$ cat src/rtl/ic_axi_pkg.sv
// Shared response codes, FSM encodings and op type for the AXI4-Lite to memory-bus bridge.
package ic_axi_pkg;
  localparam logic [1:0] AXI_RESP_OKAY   = 2'b00;
  localparam logic [1:0] AXI_RESP_SLVERR = 2'b10;

  localparam logic [2:0] ST_IDLE   = 3'd0;
  localparam logic [2:0] ST_RD_REQ = 3'd1;
  localparam logic [2:0] ST_WR_REQ = 3'd2;
  localparam logic [2:0] ST_RD_RSP = 3'd3;
  localparam logic [2:0] ST_WR_RSP = 3'd4;
  localparam logic [2:0] ST_RD_OUT = 3'd5;
  localparam logic [2:0] ST_WR_OUT = 3'd6;

  typedef enum logic [2:0] {
    IDLE   = ST_IDLE,
    RD_REQ = ST_RD_REQ,
    WR_REQ = ST_WR_REQ,
    RD_RSP = ST_RD_RSP,
    WR_RSP = ST_WR_RSP,
    RD_OUT = ST_RD_OUT,
    WR_OUT = ST_WR_OUT
  } state_t;

  typedef enum logic {
    OP_READ  = 1'b0,
    OP_WRITE = 1'b1
  } op_t;
endpackage

$ cat src/rtl/ic_axi_hold_reg.sv
// Single-entry holding register: data plus full flag. Loaded on an AXI handshake,
// emptied when the memory bus grants the op that consumes it.
module ic_axi_hold_reg #(
  parameter int W = 32
) (
  input  logic         i_clk,
  input  logic         i_rst_n,
  input  logic         i_load,
  input  logic         i_clr,
  input  logic [W-1:0] i_d,
  output logic [W-1:0] o_q,
  output logic         o_full
);
  logic [W-1:0] r_q;
  logic         r_full;

  // Load wins over clear; the two never coincide since load needs !full and clear needs full.
  always_ff @(posedge i_clk) begin
    if (!i_rst_n) begin
      r_q    <= '0;
      r_full <= 1'b0;
    end else if (i_load) begin
      r_q    <= i_d;
      r_full <= 1'b1;
    end else if (i_clr) begin
      r_full <= 1'b0;
    end
  end

  assign o_q    = r_q;
  assign o_full = r_full;
endmodule

$ cat src/rtl/ic_axi_mem_bus_bridge.sv
// AXI4-Lite subordinate fronting a req/gnt + recv/ack memory bus. One memory op in flight;
// AW, W and AR each buffered in a single holding register while it runs.
module ic_axi_mem_bus_bridge
  import ic_axi_pkg::*;
#(
  parameter logic [31:0] ADDR_MASK = 32'hFFFF_FFFF
) (
  input  logic        s0_aclk,
  input  logic        s0_aresetn,
  input  logic        s0_awvalid,
  output logic        s0_awready,
  input  logic [31:0] s0_awaddr,
  input  logic [2:0]  s0_awprot,
  input  logic        s0_wvalid,
  output logic        s0_wready,
  input  logic [31:0] s0_wdata,
  input  logic [3:0]  s0_wstrb,
  output logic        s0_bvalid,
  input  logic        s0_bready,
  output logic [1:0]  s0_bresp,
  input  logic        s0_arvalid,
  output logic        s0_arready,
  input  logic [31:0] s0_araddr,
  input  logic [2:0]  s0_arprot,
  output logic        s0_rvalid,
  input  logic        s0_rready,
  output logic [1:0]  s0_rresp,
  output logic [31:0] s0_rdata,
  input  logic        enable,
  output logic        mem_req,
  input  logic        mem_gnt,
  output logic        mem_wen,
  output logic [3:0]  mem_strb,
  output logic [31:0] mem_wdata,
  output logic [31:0] mem_addr,
  input  logic        mem_recv,
  output logic        mem_ack,
  input  logic        mem_error,
  input  logic [31:0] mem_rdata
);
  state_t      r_state, w_state_nxt;
  op_t         r_last_op, w_pick;
  logic        w_launch;
  logic [31:0] r_rdata;
  logic [1:0]  r_rresp, r_bresp;

  logic [31:0] w_aw_q, w_ar_q;
  logic [35:0] w_w_q;
  logic        w_aw_full, w_w_full, w_ar_full;
  logic        w_rd_pend, w_wr_pend;
  logic        w_unused;

  assign w_unused = ^{s0_awprot, s0_arprot};

  // Readies are held low while reset is asserted so nothing is accepted during it.
  assign s0_awready = !w_aw_full && s0_aresetn;
  assign s0_wready  = !w_w_full  && s0_aresetn;
  assign s0_arready = !w_ar_full && s0_aresetn;

  ic_axi_hold_reg #(.W(32)) u_aw (
    .i_clk(s0_aclk), .i_rst_n(s0_aresetn),
    .i_load(s0_awvalid && s0_awready), .i_clr((r_state == WR_REQ) && mem_gnt),
    .i_d(s0_awaddr), .o_q(w_aw_q), .o_full(w_aw_full)
  );

  ic_axi_hold_reg #(.W(36)) u_w (
    .i_clk(s0_aclk), .i_rst_n(s0_aresetn),
    .i_load(s0_wvalid && s0_wready), .i_clr((r_state == WR_REQ) && mem_gnt),
    .i_d({s0_wstrb, s0_wdata}), .o_q(w_w_q), .o_full(w_w_full)
  );

  ic_axi_hold_reg #(.W(32)) u_ar (
    .i_clk(s0_aclk), .i_rst_n(s0_aresetn),
    .i_load(s0_arvalid && s0_arready), .i_clr((r_state == RD_REQ) && mem_gnt),
    .i_d(s0_araddr), .o_q(w_ar_q), .o_full(w_ar_full)
  );

  assign w_wr_pend = w_aw_full && w_w_full;
  assign w_rd_pend = w_ar_full;

  // State register and arbitration history.
  always_ff @(posedge s0_aclk) begin
    if (!s0_aresetn) begin
      r_state   <= IDLE;
      r_last_op <= OP_WRITE;
    end else begin
      r_state <= w_state_nxt;
      if (w_launch) r_last_op <= w_pick;
    end
  end

  // Response capture; values hold until the next response so R/B stay stable while valid.
  always_ff @(posedge s0_aclk) begin
    if (!s0_aresetn) begin
      r_rdata <= '0;
      r_rresp <= AXI_RESP_OKAY;
      r_bresp <= AXI_RESP_OKAY;
    end else if (mem_recv && (r_state == RD_RSP)) begin
      r_rdata <= mem_rdata;
      r_rresp <= mem_error ? AXI_RESP_SLVERR : AXI_RESP_OKAY;
    end else if (mem_recv && (r_state == WR_RSP)) begin
      r_bresp <= mem_error ? AXI_RESP_SLVERR : AXI_RESP_OKAY;
    end
  end

  // Next-state, arbitration and bus outputs; a tie alternates against the last op issued.
  always_comb begin
    w_state_nxt = r_state;
    w_launch    = 1'b0;
    w_pick      = OP_READ;
    mem_req     = 1'b0;
    mem_wen     = 1'b0;
    mem_strb    = 4'b0000;
    mem_wdata   = 32'b0;
    mem_addr    = 32'b0;
    mem_ack     = 1'b0;
    s0_rvalid   = 1'b0;
    s0_bvalid   = 1'b0;
    case (r_state)
      IDLE: begin
        if (enable && (w_rd_pend || w_wr_pend)) begin
          w_launch = 1'b1;
          if (w_rd_pend && w_wr_pend) w_pick = (r_last_op == OP_WRITE) ? OP_READ : OP_WRITE;
          else                        w_pick = w_wr_pend ? OP_WRITE : OP_READ;
          w_state_nxt = (w_pick == OP_WRITE) ? WR_REQ : RD_REQ;
        end
      end
      RD_REQ: begin
        mem_req  = 1'b1;
        mem_addr = w_ar_q & ADDR_MASK;
        if (mem_gnt) w_state_nxt = RD_RSP;
      end
      WR_REQ: begin
        mem_req   = 1'b1;
        mem_wen   = 1'b1;
        mem_strb  = w_w_q[35:32];
        mem_wdata = w_w_q[31:0];
        mem_addr  = w_aw_q & ADDR_MASK;
        if (mem_gnt) w_state_nxt = WR_RSP;
      end
      RD_RSP: begin
        mem_ack = 1'b1;
        if (mem_recv) w_state_nxt = RD_OUT;
      end
      WR_RSP: begin
        mem_ack = 1'b1;
        if (mem_recv) w_state_nxt = WR_OUT;
      end
      RD_OUT: begin
        s0_rvalid = 1'b1;
        if (s0_rready) w_state_nxt = IDLE;
      end
      WR_OUT: begin
        s0_bvalid = 1'b1;
        if (s0_bready) w_state_nxt = IDLE;
      end
      default: w_state_nxt = IDLE;
    endcase
  end

  assign s0_rdata = r_rdata;
  assign s0_rresp = r_rresp;
  assign s0_bresp = r_bresp;
endmodule

$ cat config.mk
export PLATFORM = ihp-sg13g2
export DESIGN_NAME = ic_axi_mem_bus_bridge
export DESIGN_NICKNAME = d
export VERILOG_FILES = /design/src/rtl/ic_axi_pkg.sv /design/src/rtl/ic_axi_hold_reg.sv /design/src/rtl/ic_axi_mem_bus_bridge.sv
export SDC_FILE = /design/constraint.sdc
export NUM_CORES = 1
export LEC_CHECK = 0
export BUFFER_PORTS_ARGS = -buffer_cell sg13g2_buf_2
export CAP_MARGIN = 20
export CORE_MARGIN = 20
export CORE_UTILIZATION = 40
export CTS_CLUSTER_DIAMETER = 150
export DETAILED_ROUTE_END_ITERATION = 16
export PLACE_DENSITY = 0.7
export REMOVE_ABC_BUFFERS = 1
export SLEW_MARGIN = 40
export SYNTH_ARGS = -nofsm -noshare
export SYNTH_HDL_FRONTEND = slang
export SYNTH_SLANG_ARGS = --single-unit
export TNS_END_PERCENT = 50
$ cat constraint.sdc
create_clock -name s0_aclk -period 0.9 [get_ports s0_aclk]
set_input_delay 0.045 -clock s0_aclk [delete_from_list [all_inputs] [get_ports s0_aclk]]
set_output_delay 0.045 -clock s0_aclk [all_outputs]
set_load 0.02 [all_outputs]
$ cat ihp-sg13g2_excerpts/config.mk
# From ihp-sg13g2/config.mk (excerpt)
# A value set with ?= is a default, which the design's own settings replace.
export DONT_USE_CELLS += \
sg13g2_lgcp_1 \
sg13g2_sighold \
sg13g2_slgcp_1 \
sg13g2_dfrbp_2
export CORE_MARGIN ?= 17.5
export PLACE_DENSITY ?= 0.65
export MIN_ROUTING_LAYER    ?= Metal2
export MAX_ROUTING_LAYER    ?= Metal5
$ cat ihp-sg13g2_excerpts/tech.lef
# From ihp-sg13g2/lef/sg13g2_tech.lef (excerpt)
LAYER Metal2
  TYPE ROUTING ;
  DIRECTION VERTICAL ;
  PITCH 0.48 ;
  WIDTH 0.20 ;
END Metal2
LAYER Metal3
  TYPE ROUTING ;
  DIRECTION HORIZONTAL ;
  PITCH 0.42 ;
  WIDTH 0.20 ;
END Metal3
LAYER Metal4
  TYPE ROUTING ;
  DIRECTION VERTICAL ;
  PITCH 0.48 ;
  WIDTH 0.20 ;
END Metal4
LAYER Metal5
  TYPE ROUTING ;
  DIRECTION HORIZONTAL ;
  PITCH 0.42 ;
  WIDTH 0.20 ;
END Metal5
# From ihp-sg13g2/lef/sg13g2_stdcell.lef (excerpt)
SITE CoreSite
  CLASS CORE ;
  SIZE 0.48 BY 3.78 ;
END CoreSite
$ cat ihp-sg13g2_excerpts/setRC.tcl
# From ihp-sg13g2/setRC.tcl (excerpt)
# Resistance in kohm and capacitance in pF, per um of wire. Final timing uses extracted values instead.
set_layer_rc -layer Metal2 -resistance 2.53519E-03 -capacitance 1.69121E-04
set_layer_rc -layer Metal3 -resistance 1.54329E-03 -capacitance 1.82832E-04
set_layer_rc -layer Metal4 -resistance 6.31424E-04 -capacitance 1.66454E-04
set_layer_rc -layer Metal5 -resistance 6.84051E-04 -capacitance 8.57431E-05
set_wire_rc -signal -resistance 2.07259E-03 -capacitance 1.73072E-04
set_wire_rc -clock -resistance 2.48603E-03 -capacitance 1.44812E-04
$ cat ihp-sg13g2_excerpts/cells.lib
/* Excerpt of the cell library that the flow read, with its values unchanged. It holds, for a
   selection of cell families, the type with the most instances after synthesis of the first run. It
   also covers part of the worst setup path after layout of the first run. Delay tables are given
   for some arcs of that path, cut to the rows and columns near its slews and loads. Of an arc's
   conditions, only those that set its delay on the path are kept. Everything else is left out. */
/* ihp-sg13g2/lib/sg13g2_stdcell_typ_1p20V_25C.lib */
library (sg13g2_stdcell_typ_1p20V_25C) {
  delay_model : table_lookup;
  capacitive_load_unit (1,pf);
  leakage_power_unit : "1pW";
  time_unit : "1ns";
  voltage_unit : "1V";
  input_threshold_pct_fall : 50;
  input_threshold_pct_rise : 50;
  nom_temperature : 25;
  nom_voltage : 1.2;
  output_threshold_pct_fall : 50;
  output_threshold_pct_rise : 50;
  slew_lower_threshold_pct_fall : 20;
  slew_lower_threshold_pct_rise : 20;
  slew_upper_threshold_pct_fall : 80;
  slew_upper_threshold_pct_rise : 80;
  operating_conditions (sg13g2_stdcell_typ_1p20V_25C) {
    process : 1;
    temperature : 25;
    voltage : 1.2;
  }
  lu_table_template (TIMING_DELAY_7x7ds1) {
    variable_1 : input_net_transition;
    variable_2 : total_output_net_capacitance;
  }
  cell (sg13g2_a22oi_1) {
    area : 10.8486;
    pin (Y) {
      direction : "output";
      function : "!((A1*A2)+(B1*B2))";
      timing () {
        related_pin : "B2";
        timing_sense : negative_unate;
        timing_type : combinational;
        when : "(A1 * !A2)";
        cell_fall (TIMING_DELAY_7x7ds1) {
          index_1 ("0.0186, 0.0966");
          index_2 ("0.001, 0.0234");
          values ( \
            "0.0346027, 0.128508", \
            "0.0598503, 0.170419" \
          );
        }
      }
    }
    pin (A1) {
      direction : "input";
      capacitance : 0.00310361;
    }
    pin (A2) {
      direction : "input";
      capacitance : 0.00309569;
    }
    pin (B1) {
      direction : "input";
      capacitance : 0.00303787;
    }
    pin (B2) {
      direction : "input";
      capacitance : 0.00301539;
    }
  }
  cell (sg13g2_and2_1) {
    area : 9.072;
    cell_leakage_power : 137.61;
    pin (X) {
      direction : "output";
      function : "(A*B)";
    }
    pin (A) {
      direction : "input";
      capacitance : 0.00254256;
    }
    pin (B) {
      direction : "input";
      capacitance : 0.00253612;
    }
  }
  cell (sg13g2_and2_2) {
    area : 10.8864;
    pin (X) {
      direction : "output";
      function : "(A*B)";
      timing () {
        related_pin : "B";
        timing_sense : positive_unate;
        timing_type : combinational;
        cell_rise (TIMING_DELAY_7x7ds1) {
          index_1 ("0.0186, 0.0966, 0.174");
          index_2 ("0.001, 0.0468, 0.078");
          values ( \
            "0.0863817, 0.164218, 0.208246", \
            "0.119986, 0.198528, 0.24261", \
            "0.144608, 0.224905, 0.269037" \
          );
        }
      }
    }
    pin (A) {
      direction : "input";
      capacitance : 0.00253864;
    }
    pin (B) {
      direction : "input";
      capacitance : 0.00255322;
    }
  }
  cell (sg13g2_buf_8) {
    area : 23.5872;
    pin (X) {
      direction : "output";
      function : "A";
      timing () {
        related_pin : "A";
        timing_sense : positive_unate;
        timing_type : combinational;
        cell_fall (TIMING_DELAY_7x7ds1) {
          index_1 ("0.0186, 0.0966, 0.174");
          index_2 ("0.001, 0.1872, 0.312");
          values ( \
            "0.0630408, 0.128584, 0.164302", \
            "0.100198, 0.166951, 0.202729", \
            "0.124937, 0.193854, 0.229647" \
          );
        }
      }
    }
    pin (A) {
      direction : "input";
      capacitance : 0.00856578;
    }
  }
  cell (sg13g2_dfrbpq_1) {
    area : 48.9888;
    cell_leakage_power : 510.516;
    pin (Q) {
      direction : "output";
      function : "IQ";
    }
    pin (CLK) {
      direction : "input";
      capacitance : 0.00276968;
    }
    pin (D) {
      direction : "input";
      capacitance : 0.00141962;
    }
    pin (RESET_B) {
      direction : "input";
      capacitance : 0.00508666;
    }
    ff (IQ,IQN) {
      clear : "RESET_B'";
      clocked_on : "CLK";
      next_state : "D";
    }
  }
  cell (sg13g2_dfrbpq_2) {
    area : 50.8032;
    pin (Q) {
      direction : "output";
      function : "IQ";
      timing () {
        related_pin : "CLK";
        timing_sense : non_unate;
        timing_type : rising_edge;
        cell_fall (TIMING_DELAY_7x7ds1) {
          index_1 ("0.0186, 0.0966");
          index_2 ("0.001, 0.0468");
          values ( \
            "0.166796, 0.229169", \
            "0.204373, 0.266674" \
          );
        }
      }
    }
    pin (CLK) {
      direction : "input";
      capacitance : 0.00277906;
    }
    pin (D) {
      direction : "input";
      capacitance : 0.00142328;
    }
    pin (RESET_B) {
      direction : "input";
      capacitance : 0.00513072;
    }
    ff (IQ,IQN) {
      clear : "RESET_B'";
      clocked_on : "CLK";
      next_state : "D";
    }
  }
  cell (sg13g2_inv_1) {
    area : 5.4432;
    cell_leakage_power : 63.0032;
    pin (Y) {
      direction : "output";
      function : "!(A)";
      timing () {
        related_pin : "A";
        timing_sense : negative_unate;
        timing_type : combinational;
        cell_rise (TIMING_DELAY_7x7ds1) {
          index_1 ("0.0186, 0.0966, 0.174");
          index_2 ("0.001, 0.0234, 0.039");
          values ( \
            "0.0205647, 0.0848969, 0.128137", \
            "0.0398334, 0.127379, 0.172342", \
            "0.0494593, 0.16103, 0.211237" \
          );
        }
      }
    }
    pin (A) {
      direction : "input";
      capacitance : 0.00286745;
    }
  }
  cell (sg13g2_nand3_1) {
    area : 9.072;
    cell_leakage_power : 87.1848;
    pin (Y) {
      direction : "output";
      function : "!(A*B*C)";
    }
    pin (A) {
      direction : "input";
      capacitance : 0.00287977;
    }
    pin (B) {
      direction : "input";
      capacitance : 0.00300949;
    }
    pin (C) {
      direction : "input";
      capacitance : 0.00297917;
    }
  }
  cell (sg13g2_nor2_2) {
    area : 10.8864;
    pin (Y) {
      direction : "output";
      function : "!(A+B)";
      timing () {
        related_pin : "B";
        timing_sense : negative_unate;
        timing_type : combinational;
        cell_rise (TIMING_DELAY_7x7ds1) {
          index_1 ("0.0186, 0.0966, 0.174");
          index_2 ("0.001, 0.0234");
          values ( \
            "0.0310609, 0.0993172", \
            "0.0515849, 0.133242", \
            "0.062146, 0.161613" \
          );
        }
      }
    }
    pin (A) {
      direction : "input";
      capacitance : 0.00580332;
    }
    pin (B) {
      direction : "input";
      capacitance : 0.00560432;
    }
  }
  cell (sg13g2_o21ai_1) {
    area : 9.072;
    cell_leakage_power : 126.64;
    pin (Y) {
      direction : "output";
      function : "!((A1+A2)*B1)";
    }
    pin (A1) {
      direction : "input";
      capacitance : 0.00337155;
    }
    pin (A2) {
      direction : "input";
      capacitance : 0.0033406;
    }
    pin (B1) {
      direction : "input";
      capacitance : 0.00320963;
    }
  }
}
# Yosys cells after proc, flatten, opt, wreduce, memory -nomap -nowiden
# Cells that the tools add are included.
dict set report word_totals {
  input_bits 149
  wordCells 82
  output_inout_bits 112
  register_bits 143
}
dict set report classes {
  muxes 32
  eq_ne 13
  reduce_logical 25
  bitwise_logic 1
}
# cell n
set ops {}
lappend ops {{$pmux 32 s2} 1}
lappend ops {{$mux 32} 1}
lappend ops {{$mux 3} 7}
lappend ops {{$pmux 3 s7} 1}
lappend ops {{$mux 1} 19}
lappend ops {{$ne 2x2->1 const B} 7}
lappend ops {{$logic_and 1x1->1} 13}
lappend ops {{$eq 3x3->1 const B} 3}
lappend ops {{$reduce_and 7->1} 1}
lappend ops {{$eq 3x2->1 const B} 2}
lappend ops {{$reduce_bool 2->1} 3}
lappend ops {{$mux 2} 2}
lappend ops {{$mux 4} 1}
lappend ops {{$reduce_or 2->1} 2}
lappend ops {{$eq 3x1->1 const B} 1}
lappend ops {{$logic_not 1->1} 3}
lappend ops {{$logic_not 3->1} 1}
lappend ops {{$reduce_and 2->1} 1}
lappend ops {{$logic_or 1x1->1} 1}
lappend ops {{$not 1->1} 1}

# Depth between registers and ports, before layout
# Gate-level depths: netlist of the first run.
dict set report logic_depth {
  ltp_word 8
  ltp_mapped 8
  depth_no_buf 5
}

# Modules after synthesis
# From an unflattened synthesis of the first run, not the netlist that was laid out.
dict set report hier_totals {
  cells_unflattened 776
  area_unflattened_um2 13626.7
}
# mod cells_per_inst seq_area_each_um2 instances area_each_um2
set modules_own_cells {}
lappend modules_own_cells {{ic_axi_hold_reg at u_ar ...} 144 1616.6 2 2819.6}
lappend modules_own_cells {ic_axi_mem_bus_bridge 327 1861.6 1 4734.4}
lappend modules_own_cells {{ic_axi_hold_reg at u_w} 161 1812.6 1 3253.2}

# Worst setup path after synthesis of the first run
# No wires, ideal clock.
dict set report synth_timing {
  path_type {register to register}
  start {reg r_state[2]}
  end {reg r_state[1]}
  setup_slack_ns -0.065
  arrival_time_ns 0.848
  path_stages_with_launch 7
  path_cell_list {dfrbpq_1 > buf_16 > nor2b_2 > mux2_2 > a22oi_1 > nand2_2 > mux2_1}
}
dict set report synth_between {
  elab_chain_cells 3
  word_cells_on_any_way 16
}
# item line
set synth_rtl {}
lappend synth_rtl {{start, declared} ic_axi_mem_bus_bridge.sv:41} ;# state_t r_state, w_state_nxt;
lappend synth_rtl {{start signal, assigned} ic_axi_mem_bus_bridge.sv:87} ;# r_state <= w_state_nxt;
lappend synth_rtl {{$eq 3x3->1, or another cell as far along} ic_axi_mem_bus_bridge.sv:119} ;# case (r_state)
lappend synth_rtl {{$ne 2x2->1 (no line)} --}
lappend synth_rtl {{$reduce_and 7->1 (no line)} --}
# Parallel ways exist; a longest one is shown, timed or not.
# A chain may end at the register's enable or synchronous reset.

# Final worst setup path of the first run
dict set report layout_timing {
  start {reg r_state[1]}
  end {out mem_addr[16]}
}
dict set report layout_between {
  elab_chain_cells 2
  word_cells_on_any_way 3
}
# item line
set layout_rtl {}
lappend layout_rtl {{$eq 3x2->1 / $eq 3x1->1 (equally long branches)} ic_axi_mem_bus_bridge.sv:119}
lappend layout_rtl {{$pmux 32 s2 (*)} ic_axi_mem_bus_bridge.sv:119}
lappend layout_rtl {{end, declared} ic_axi_mem_bus_bridge.sv:35} ;# output logic [31:0] mem_addr,
# Mark *: on every way between the ends. The rest lies on a longest branch, timed or not.

# Cells and area after synthesis of the first run, for the excerpt's cell types
# cell n area_um2
set synth_cells_by_type {}
lappend synth_cells_by_type {dfrbpq_1 141 6907.4}
lappend synth_cells_by_type {inv_1 134 729.4}
lappend synth_cells_by_type {o21ai_1 103 934.4}
lappend synth_cells_by_type {nand3_1 102 925.3}
lappend synth_cells_by_type {and2_1 40 362.9}
lappend synth_cells_by_type {a22oi_1 34 368.9}
lappend synth_cells_by_type {buf_8 25 589.7}
lappend synth_cells_by_type {nor2_2 1 10.9}
lappend synth_cells_by_type {{types not in the excerpt (25)} 189 1781.7}
lappend synth_cells_by_type {{all cells} 769 12610.6}

# Worst setup path after layout of the first run, arc by arc
# Extracted parasitics: loads include the wires, and delays are computed at the effective capacitance, not at the whole load.
dict set report layout_path_start {
  path_type {register to output}
  launch_clock_arrival_ns 0.3663
}
# cell arc edges wire_delay_in_ns input_slew_ns output_load_pF arc_delay_ns
set layout_arcs {}
lappend layout_arcs {dfrbpq_2 {CLK -> Q} {rise -> fall} 0.0000 0.0278 0.0296 0.2099}
lappend layout_arcs {buf_8 {A -> X} {fall -> fall} 0.0006 0.0579 0.0091 0.0846}
lappend layout_arcs {nor2_2 {B -> Y} {fall -> rise} 0.0000 0.0204 0.0131 0.0685}
lappend layout_arcs {and2_2 {B -> X} {rise -> rise} 0.0002 0.0714 0.0311 0.1603}
lappend layout_arcs {buf_16 {A -> X} {rise -> rise} 0.0004 0.0790 0.0847 0.1011}
lappend layout_arcs {buf_8 {A -> X} {rise -> rise} 0.0021 0.0361 0.0263 0.0742}
lappend layout_arcs {a22oi_1 {B2 -> Y} {rise -> fall} 0.0003 0.0267 0.0098 0.0747}
lappend layout_arcs {inv_1 {A -> Y} {fall -> rise} 0.0002 0.0845 0.0171 0.0970}
lappend layout_arcs {buf_8 {A -> X} {rise -> rise} 0.0004 0.0871 0.0250 0.0984}
dict set report layout_path_end {
  arrival_time_ns 1.3398
  required_time_ns 0.8550
  setup_slack_ns -0.4848
}

==> results of run 1 <==
cell usage in the layout (no fill, tap or decap), drive strengths merged, types with 4 or more instances in the layout:
cell type / count
a21oi: 37
a22oi: 34
and2: 40
buf: 455
dfrbpq: 141
dlygate4sd3: 142
inv: 149
mux2: 6
nand2: 40
nand2b: 36
nand3: 102
nor2: 11
nor2b: 5
nor3: 4
o21ai: 103
tiehi: 141
cells by family after synthesis:
group,after synthesis
AO/OA/AOI/OAI,176
buffers and inverters,200
multiplexers,6
other,2
flip-flops,141
AND/OR/NAND/NOR,243
XOR/XNOR,1
final timing paths:
kind / from / end / slack, ps / cells past startpoint
setup / recovery: r_state[1] / mem_addr[16] / -480 / 8
hold / removal: s0_aresetn / s0_rresp[1] / 50 / 4
setup reg to reg: r_state[2] / s0_rdata[3] / -310 / 10
hold reg to reg: u_w.o_q[21] / u_w.o_q[21] / 280 / 2
power breakdown:
group | internal (mW) | switching (mW)
clock | 5.31 | 2.34
combinational | 3.22 | 2.17
sequential | 9.08 | 0.192
flip-flops by register name (all words and copies together) (netlist names), 3 cells and up:
| name | count |
|---|---|
| u_w.o_q | 36 |
| s0_rdata | 32 |
| u_ar.o_q | 32 |
| u_aw.o_q | 32 |
| r_state | 3 |
timing repair:
action,4_1_cts,5_1_grt
setup buffers,14,8
hold endpoints to repair,139,0
resized for setup,108,91
endpoints found under the setup margin,168,181
hold buffers,142,0
pin swaps,33,30
layout make-up:
type,instances,area share
multi-input cells,426,0.1816
inverters,136,0.03446
clock inverters,13,0.003147
flip-flops and latches,141,0.3076
tie cells,143,0.04616
clock buffers,49,0.06690
repair buffers,548,0.3601
per-stage QoR:
| step | utilization | cells | setup WS, ps | TNS (ps) | power, mW |
|---|---|---|---|---|---|
| after global placement | 0.5408 | 1231 | -111.9 | -6921 | 12.57 |
| after floorplan | - | 846 | -977.8 | -159770 | 10.64 |
| final | 0.7301 | 1456 | -484.9 | -36940 | 22.31 |
| after detailed placement | 0.5412 | 1233 | -275.3 | -10480 | 12.63 |
| after global routing | 0.7301 | 1456 | -566.4 | -45440 | 23.02 |
| after CTS | 0.7050 | 1450 | -438.8 | -33080 | 21.64 |
worst register-to-register path: stages (launching register included):
cell and delay, ps:
dfrbpq_2 210, buf_1 90, buf_8 80, buf_2 80, nor2b_2 50, and3_2 150
buf_2 90, buf_8 80, buf_2 90, nand2b_1 80, a21oi_1 90
metal layers:
metal | routed length (microns) | up-vias | track usage
Metal5 | 0 | - | 0
Metal3 | 16500 | 336 | 0.1554
Metal1 | - | 3840 | -
Metal4 | 2329 | 0 | 0.004996
Metal2 | 22590 | 3674 | 0.2838
==> flow_summary_export.csv, run 1 <==
group,metric,value,unit
outcome,violations,"max-fanout violations, negative setup slack",
setup_path,cp_max_fo,7,
synth,yosysWarnings,1,
synth,synth_common_cells,"dfrbpq_1 (141), inv_1 (134), o21ai_1 (103), nand3_1 (102), and2_1 (40)",
synth,netlist_instances,769,
setup_path,slowest_delay,210,ps
timing,rsz0062_at_grt,"yes",
cts,cts-buffers-inserted,49,
floorplan,floorplan.initialDensity,0.4095,
synth,synth-xor-area-share,0.001151,
placed_design,io_buffers,252,
synth,synthFlopType,"dfrbpq_1",
layout,nets,1594,
cts,clk_latency,370,ps
global_routing,grt_pass1_wl,57810,microns
layout,area_delta_synth_final,78.28,%
floorplan,io_pins,261,
synth,synth_comb_area_leader,"simple AND/OR/NAND/NOR gates",
floorplan,die_area,47330,sq um
cts,clkSinkCount,141,
synth,yosysSeqAreaShare,0.5477,
cts,cts_htree_levels,5,
setup_path,critical_path_buf_inv_count,5,
timing,fin_ws,-484.9,ps
setup_path,worst-setup-path-type,"reg -> out",
synth,synthMuxAreaShare,0.008777,
route,via_per_inst,5.391,
timing,drv_slew,0,
setup_path,end_kind,"primary output",
layout,seq_area,6916,sq um
floorplan,rows,46,
setup_path,cp_common_cell,"buf_8",
setup_path,slowest_stage,"dfrbpq_2",
timing,fin_crit,1385,ps
global_routing,grtUsageTotal,0.1072,
floorplan,taps,0,
min_path,min-delay-path-class,"in -> reg",
route,firstDrtPassIters,4,
setup_path,cp_top_family,"buffers and inverters",
layout,fin_area,22480,sq um
synth,synth_top_area_frac,0.5477,
placed_design,hpwl,24860,microns
outcome,status,"complete, but fails checks",
setup_path,start_kind,"flop",
global_routing,antenna_found_initial,0,
setup_path,crit_chain,"buf_8 > nor2_2 > and2_2 > buf_16 > buf_8 > a22oi_1 > inv_1 > buf_8",
layout,nFillCells,1192,
job,drv_cap,0,
route,vias,7850,
timing,fmax,0.7221,GHz
placed_design,placed_cell_area,16670,sq um
timing,drv_fanout,1,
setup_path,crit_arrival,1340,ps
route,drtAntennaViolNets,0,
power,vdd_ir_drop_max,17.47,mV
layout,multiInputGateArea,4084,sq um
synth,synth_most_common_cell,"dfrbpq_1",
timing,worst_slew_pin_slew,175.7,ps
route,wl_per_cell,28.44,microns
cts,clkSlewWorstSetupHoldPaths,30,ps
timing,hold_ws,50.77,ps
route,drt_iter0_markers,509,
global_routing,grt_max_degree,17,
route,drc,0,
cts,cts_root_buf,"buf_8",
global_routing,grt_pass1_vias,7752,
global_routing,overflow,0,
power,power.density,992.3,nW/um^2
power,p_leak,805.1,nW
synth,syn_area_per_cell,16.40,sq um
synth,synth-compound-area-share,0.1321,
timing,post-route-period-util,1.539,
synth,syn_area,12610,sq um
layout,diodes,0,
timing,clock_skew,5.845,ps
floorplan,die_h,217.6,microns
setup_path,worstPathRequired,850,ps
synth,synth.distinct_cells,33,
cts,cts_tree,"built",
floorplan,core-area,30800,sq um
floorplan,die_x,217.6,microns
synth,yosys.area_share.simple,0.1701,
placed_design,gp_congestion,0.5960,
layout,drive_above_1_share,0.3201,
timing,relSlewSlack,0.9299,
synth,synth_area_leaders,"dfrbpq_1 (55%), o21ai_1 (7.4%), nand3_1 (7.3%), inv_1 (5.8%), buf_8 (4.7%)",
timing,finalSetupViolCount,120,
cts,cts_buffer_depth,3,
route,routed_wl,41410,microns
timing,hold_viol,0,
synth,synth_top_area_cell,"dfrbpq_1",
synth,ys_ff_latch,141,
Note: power is estimated with default switching activity, not from simulation.
==> run 2, diff against run 1 <==
Settings changed: HOLD_SLACK_MARGIN set to 0.1.
==> flow_summary_export.csv, run 2 (synthesized netlist as in run 1, its figures left out) <==
group,metric,value,unit
outcome,status,"complete, but fails checks",
outcome,violations,"max-fanout violations, negative setup slack",
setup_path,cp_max_fo,7,
setup_path,cp_top_family,"buffers and inverters",
setup_path,cp_common_cell,"buf_8",
layout,nFillCells,1193,
floorplan,die_area,47330,sq um
route,firstDrtPassIters,4,
setup_path,slowest_stage,"dfrbpq_2",
cts,cts-buffers-inserted,49,
min_path,min-delay-path-class,"in -> reg",
global_routing,antenna_found_initial,0,
layout,layout_common_cells,"buf_2 (214), buf_8 (143), dlygate4sd3_1 (142)",
placed_design,placed_cells,1233,
setup_path,worstPathRequired,850,ps
placed_design,hpwl,24860,microns
job,drv_cap,0,
setup_path,slowest_delay,210,ps
setup_path,end_kind,"primary output",
route,vias,7827,
layout,drive_above_1_share,0.3194,
placed_design,gp_congestion,0.5960,
power,power.density,992.0,nW/um^2
setup_path,worst-setup-path-type,"reg -> out",
timing,fmax,0.7231,GHz
timing,relSlewSlack,0.9293,
route,routed_wl,41420,microns
global_routing,grtUsageTotal,0.1074,
timing,fin_tns_setup,-36810,ps
layout,multiInputGateArea,4084,sq um
setup_path,critical_path_buf_inv_count,5,
route,drtAntennaViolNets,0,
placed_design,place_ws,-275.3,ps
timing,drv_slew,0,
layout,area_delta_synth_final,78.26,%
floorplan,core-area,30800,sq um
route,drt_iter0_markers,467,
timing,worst_slew_pin_slew,177.2,ps
layout,final_common_cell,"buf_2",
layout,nets,1594,
power,p_leak,805.1,nW
layout,final_cells,1456,
layout,diodes,0,
global_routing,grt_max_degree,17,
cts,clkSlewWorstSetupHoldPaths,30,ps
setup_path,crit_arrival,1340,ps
cts,cts_root_buf,"buf_8",
global_routing,overflow,0,
timing,fin_ws,-483.0,ps
floorplan,die_h,217.6,microns
floorplan,io_pins,261,
timing,rsz0062_at_grt,"yes",
floorplan,die_x,217.6,microns
floorplan,floorplan.initialDensity,0.4095,
layout,fin_util,0.7300,
placed_design,io_buffers,252,
global_routing,grt_pass1_wl,57870,microns
timing,fin_crit,1383,ps
timing,hold_ws,128.6,ps
route,via_per_inst,5.376,
timing,hold_viol,0,
route,wl_per_cell,28.45,microns
cts,clkSinkCount,141,
floorplan,taps,0,
layout,seq_area,6916,sq um
timing,finalSetupViolCount,120,
setup_path,crit_chain,"buf_8 > nor2_2 > and2_2 > buf_16 > buf_8 > a22oi_1 > inv_1 > buf_8",
cts,cts_tree,"built",
timing,post-route-period-util,1.537,
cts,cts_htree_levels,5,
power,vdd_ir_drop_max,17.46,mV
timing,clock_skew,5.724,ps
timing,drv_fanout,1,
setup_path,start_kind,"flop",
cts,clk_latency,370,ps
global_routing,grt_pass1_vias,7757,
layout,largest_reg_flops,36,
floorplan,rows,46,
route,drc,0,
cts,cts_buffer_depth,3,
-- run 2: power by group --
| group | switching (mW) | internal [mW] |
|---|---|---|
| Clock | 2.34 | 5.31 |
| Sequential | 0.191 | 9.08 |
| Combinational | 2.17 | 3.21 |
-- run 2: routing by layer --
layer   up-vias  wire, microns  track usage
Metal5        -              0            0
Metal4        0           2333     0.005181
Metal3      330          16450       0.1555
Metal2     3654          22640       0.2840
Metal1     3843              -            -
-- run 2: timing repair --
| item | in CTS | in global routing |
|---|---|---|
| setup buffers | 14 | 8 |
| gates resized for setup | 108 | 90 |
| pin swaps | 33 | 30 |
| hold endpoints to repair | 141 | 0 |
| setup endpoints to repair | 168 | 181 |
| hold buffers | 142 | 0 |
-- run 2: worst register-to-register path, stage by stage, from the launching register on --
cell and delay (ps):
dfrbpq_2 210, buf_1 90, buf_8 80, buf_2 80, nor2b_2 50, and3_2 150
buf_2 90, buf_8 80, buf_2 90, nand2b_1 80, a21oi_1 90
-- run 2: final timing paths --
kind                                   from      endpoint  slack [ps]  cells past startpoint
worst max register to register   r_state[2]   s0_rdata[3]        -310                     10
worst max-delay path             r_state[1]  mem_addr[16]        -480                      8
worst min-delay path             s0_aresetn  u_ar.o_q[28]         130                      6
worst min register to register  u_w.o_q[21]   u_w.o_q[21]         280                      2
-- run 2: cell type report --
cell class / instances / share of cell area
multi-input cells: 426 / 0.1817
clock inverters: 13 / 0.003147
flip-flops and latches: 141 / 0.3076
repair buffers: 548 / 0.3600
tie cells: 143 / 0.04616
inverters: 136 / 0.03446
clock buffers: 49 / 0.06690
-- run 2: stage by stage --
step                power [mW]  instance area (sq um)
finish                   22.30                  22480
global route             23.02                  22480
CTS                      21.64                  21710
detailed placement       12.63                  16670
global placement         12.57                  16650
floorplan                10.64                  12630
==> run 3, diff against run 2 <==
Settings changed: SKIP_CTS_REPAIR_TIMING set to 1.
==> flow_summary_export.csv, run 3 (synthesized netlist as in run 1, its figures left out) <==
group,metric,value,unit
outcome,violations,"max-fanout violations, negative setup slack",
power,p_int,16.90,mW
setup_path,r2r_slack,-240,ps
cts,cts_root_buf,"buf_8",
timing,hold_ws,127.5,ps
setup_path,start_kind,"flop",
timing,fmax,0.7516,GHz
layout,largest_reg_flops,36,
setup_path,worstPathRequired,850,ps
floorplan,taps,0,
route,drc,0,
power,power.share.switching,0.2100,
setup_path,worst-setup-path-type,"reg -> out",
global_routing,grtUsageTotal,0.08459,
timing,rsz0062_at_grt,"yes",
placed_design,io_buffers,252,
timing,worst_slew_pin_slew,181.8,ps
layout,diodes,0,
timing,fin_crit,1330,ps
placed_design,place_ws,-275.3,ps
cts,clk_latency,370,ps
layout,final_common_cell,"buf_2",
timing,clock_skew,6.176,ps
global_routing,grt_pass1_wl,46100,microns
setup_path,reg2reg_depth,9,
global_routing,grt_max_degree,17,
min_path,worstHoldStart,"s0_aresetn",
setup_path,end_kind,"primary output",
floorplan,die_h,217.6,microns
cts,clkSinkCount,141,
route,drt_iter0_markers,393,
outcome,status,"complete, but fails checks",
setup_path,cp_max_fo,8,
global_routing,overflow,0,
route,wl_per_cell,26.46,microns
route,drt-metal2-wl,21150,microns
cts,cts_htree_levels,5,
power,seqPwrFrac,0.433,
power,clkPwrFrac,0.358,
setup_path,crit_arrival,1290,ps
route,drtAntennaViolNets,0,
route,routed_wl,38430,microns
power,combPwrFrac,0.209,
cts,cts_buffer_depth,3,
power,power.density,991.6,nW/um^2
route,firstDrtPassIters,5,
layout,nets,1590,
route,vias,7541,
layout,drive_above_1_share,0.2975,
timing,drv_fanout,1,
floorplan,floorplan.initialDensity,0.4095,
power,power.switching,4.491,mW
setup_path,r2r-start,"r_state[2]",
job,drv_cap,0,
floorplan,die_x,217.6,microns
global_routing,antenna_found_initial,0,
route,via_per_inst,5.194,
placed_design,hpwl,24860,microns
timing,relSlewSlack,0.9275,
floorplan,die_area,47330,sq um
power,vdd_ir_drop_max,17.34,mV
timing,fin_ws,-430.5,ps
route,wl_metal4,1622,microns
power,p_leak,822.0,nW
cts,cts-buffers-inserted,49,
layout,nFillCells,1299,
setup_path,r2r_end,"s0_rdata[8]",
global_routing,grt_pass1_vias,6739,
route,dr_wl_metal3,15640,microns
timing,post-route-period-util,1.478,
floorplan,core-area,30800,sq um
floorplan,io_pins,261,
min_path,min-delay-path-class,"in -> reg",
placed_design,gp_congestion,0.5960,
setup_path,endpoint,"mem_addr[10]",
timing,finalSetupViolCount,114,
cts,cts_tree,"built",
timing,hold_viol,0,
layout,area_delta_synth_final,71.04,%
floorplan,rows,46,
layout,layout_common_cells,"buf_2 (237), inv_1 (142), dlygate4sd3_1 (142)",
setup_path,crit_start,"r_state[1]",
cts,clkSlewWorstSetupHoldPaths,30,ps
timing,drv_slew,0,
power,p_total,21.39,mW
run 3: metal layers:
metal / part of all wire / global-route usage
Metal2: 0.55 / 0.2000
Metal3: 0.41 / 0.1441
Metal4: 0.042 / 0
Metal5: 0.00039 / 0
run 3: per-stage QoR:
stage          instances    util  setup TNS [ps]  cell area, sq um
2_1_floorplan        846       -         -159770             12630
3_3_place_gp        1231  0.5408           -6921             16650
3_5_place_dp        1233  0.5412          -10480             16670
4_1_cts             1295  0.5924          -39790             18240
5_1_grt             1452  0.7004          -42290             21570
6_report            1452  0.7004          -32250             21570
run 3: power groups by stage:
stage	Clock (mW)	Sequential, mW	Combinational, mW
5_1_grt	8.04	9.30	4.77
2_1_floorplan	0	9.34	1.30
6_report	7.65	9.27	4.47
3_3_place_gp	0	9.31	3.26
4_1_cts	7.69	9.25	3.33
3_5_place_dp	0	9.32	3.31
run 3: how the worst min path moves through the flow:
stage | endpoint | slack, ps | cells past startpoint
after CTS | s0_rdata[18] | -170 | 3
after detailed placement | u_aw.o_q[16] | 220 | 3
final | u_ar.o_q[28] | 130 | 6
after global routing | u_ar.o_q[28] | 140 | 6
after global placement | s0_rdata[20] | 220 | 3
after floorplan | r_last_op | 120 | 1
run 3: layout make-up:
| class | count | area (sq um) | area share |
|---|---|---|---|
| Sequential cell | 141 | 6916 | 0.3206 |
| Clock buffer | 49 | 1504 | 0.06973 |
| Timing Repair Buffer | 544 | 7250 | 0.3361 |
| Clock inverter | 13 | 70.76 | 0.003280 |
| Multi-Input combinational cell | 426 | 4032 | 0.1869 |
| Inverter | 136 | 760.2 | 0.03524 |
| Tie cell | 143 | 1038 | 0.04811 |
run 3: worst max-delay path, stage by stage, from the launching register on:
cell and delay (ps):
dfrbpq_2 210, buf_8 90, nor2_2 60, and2_2 130, buf_8 100, buf_16 80, a22oi_1 70, inv_1 80
buf_8 90
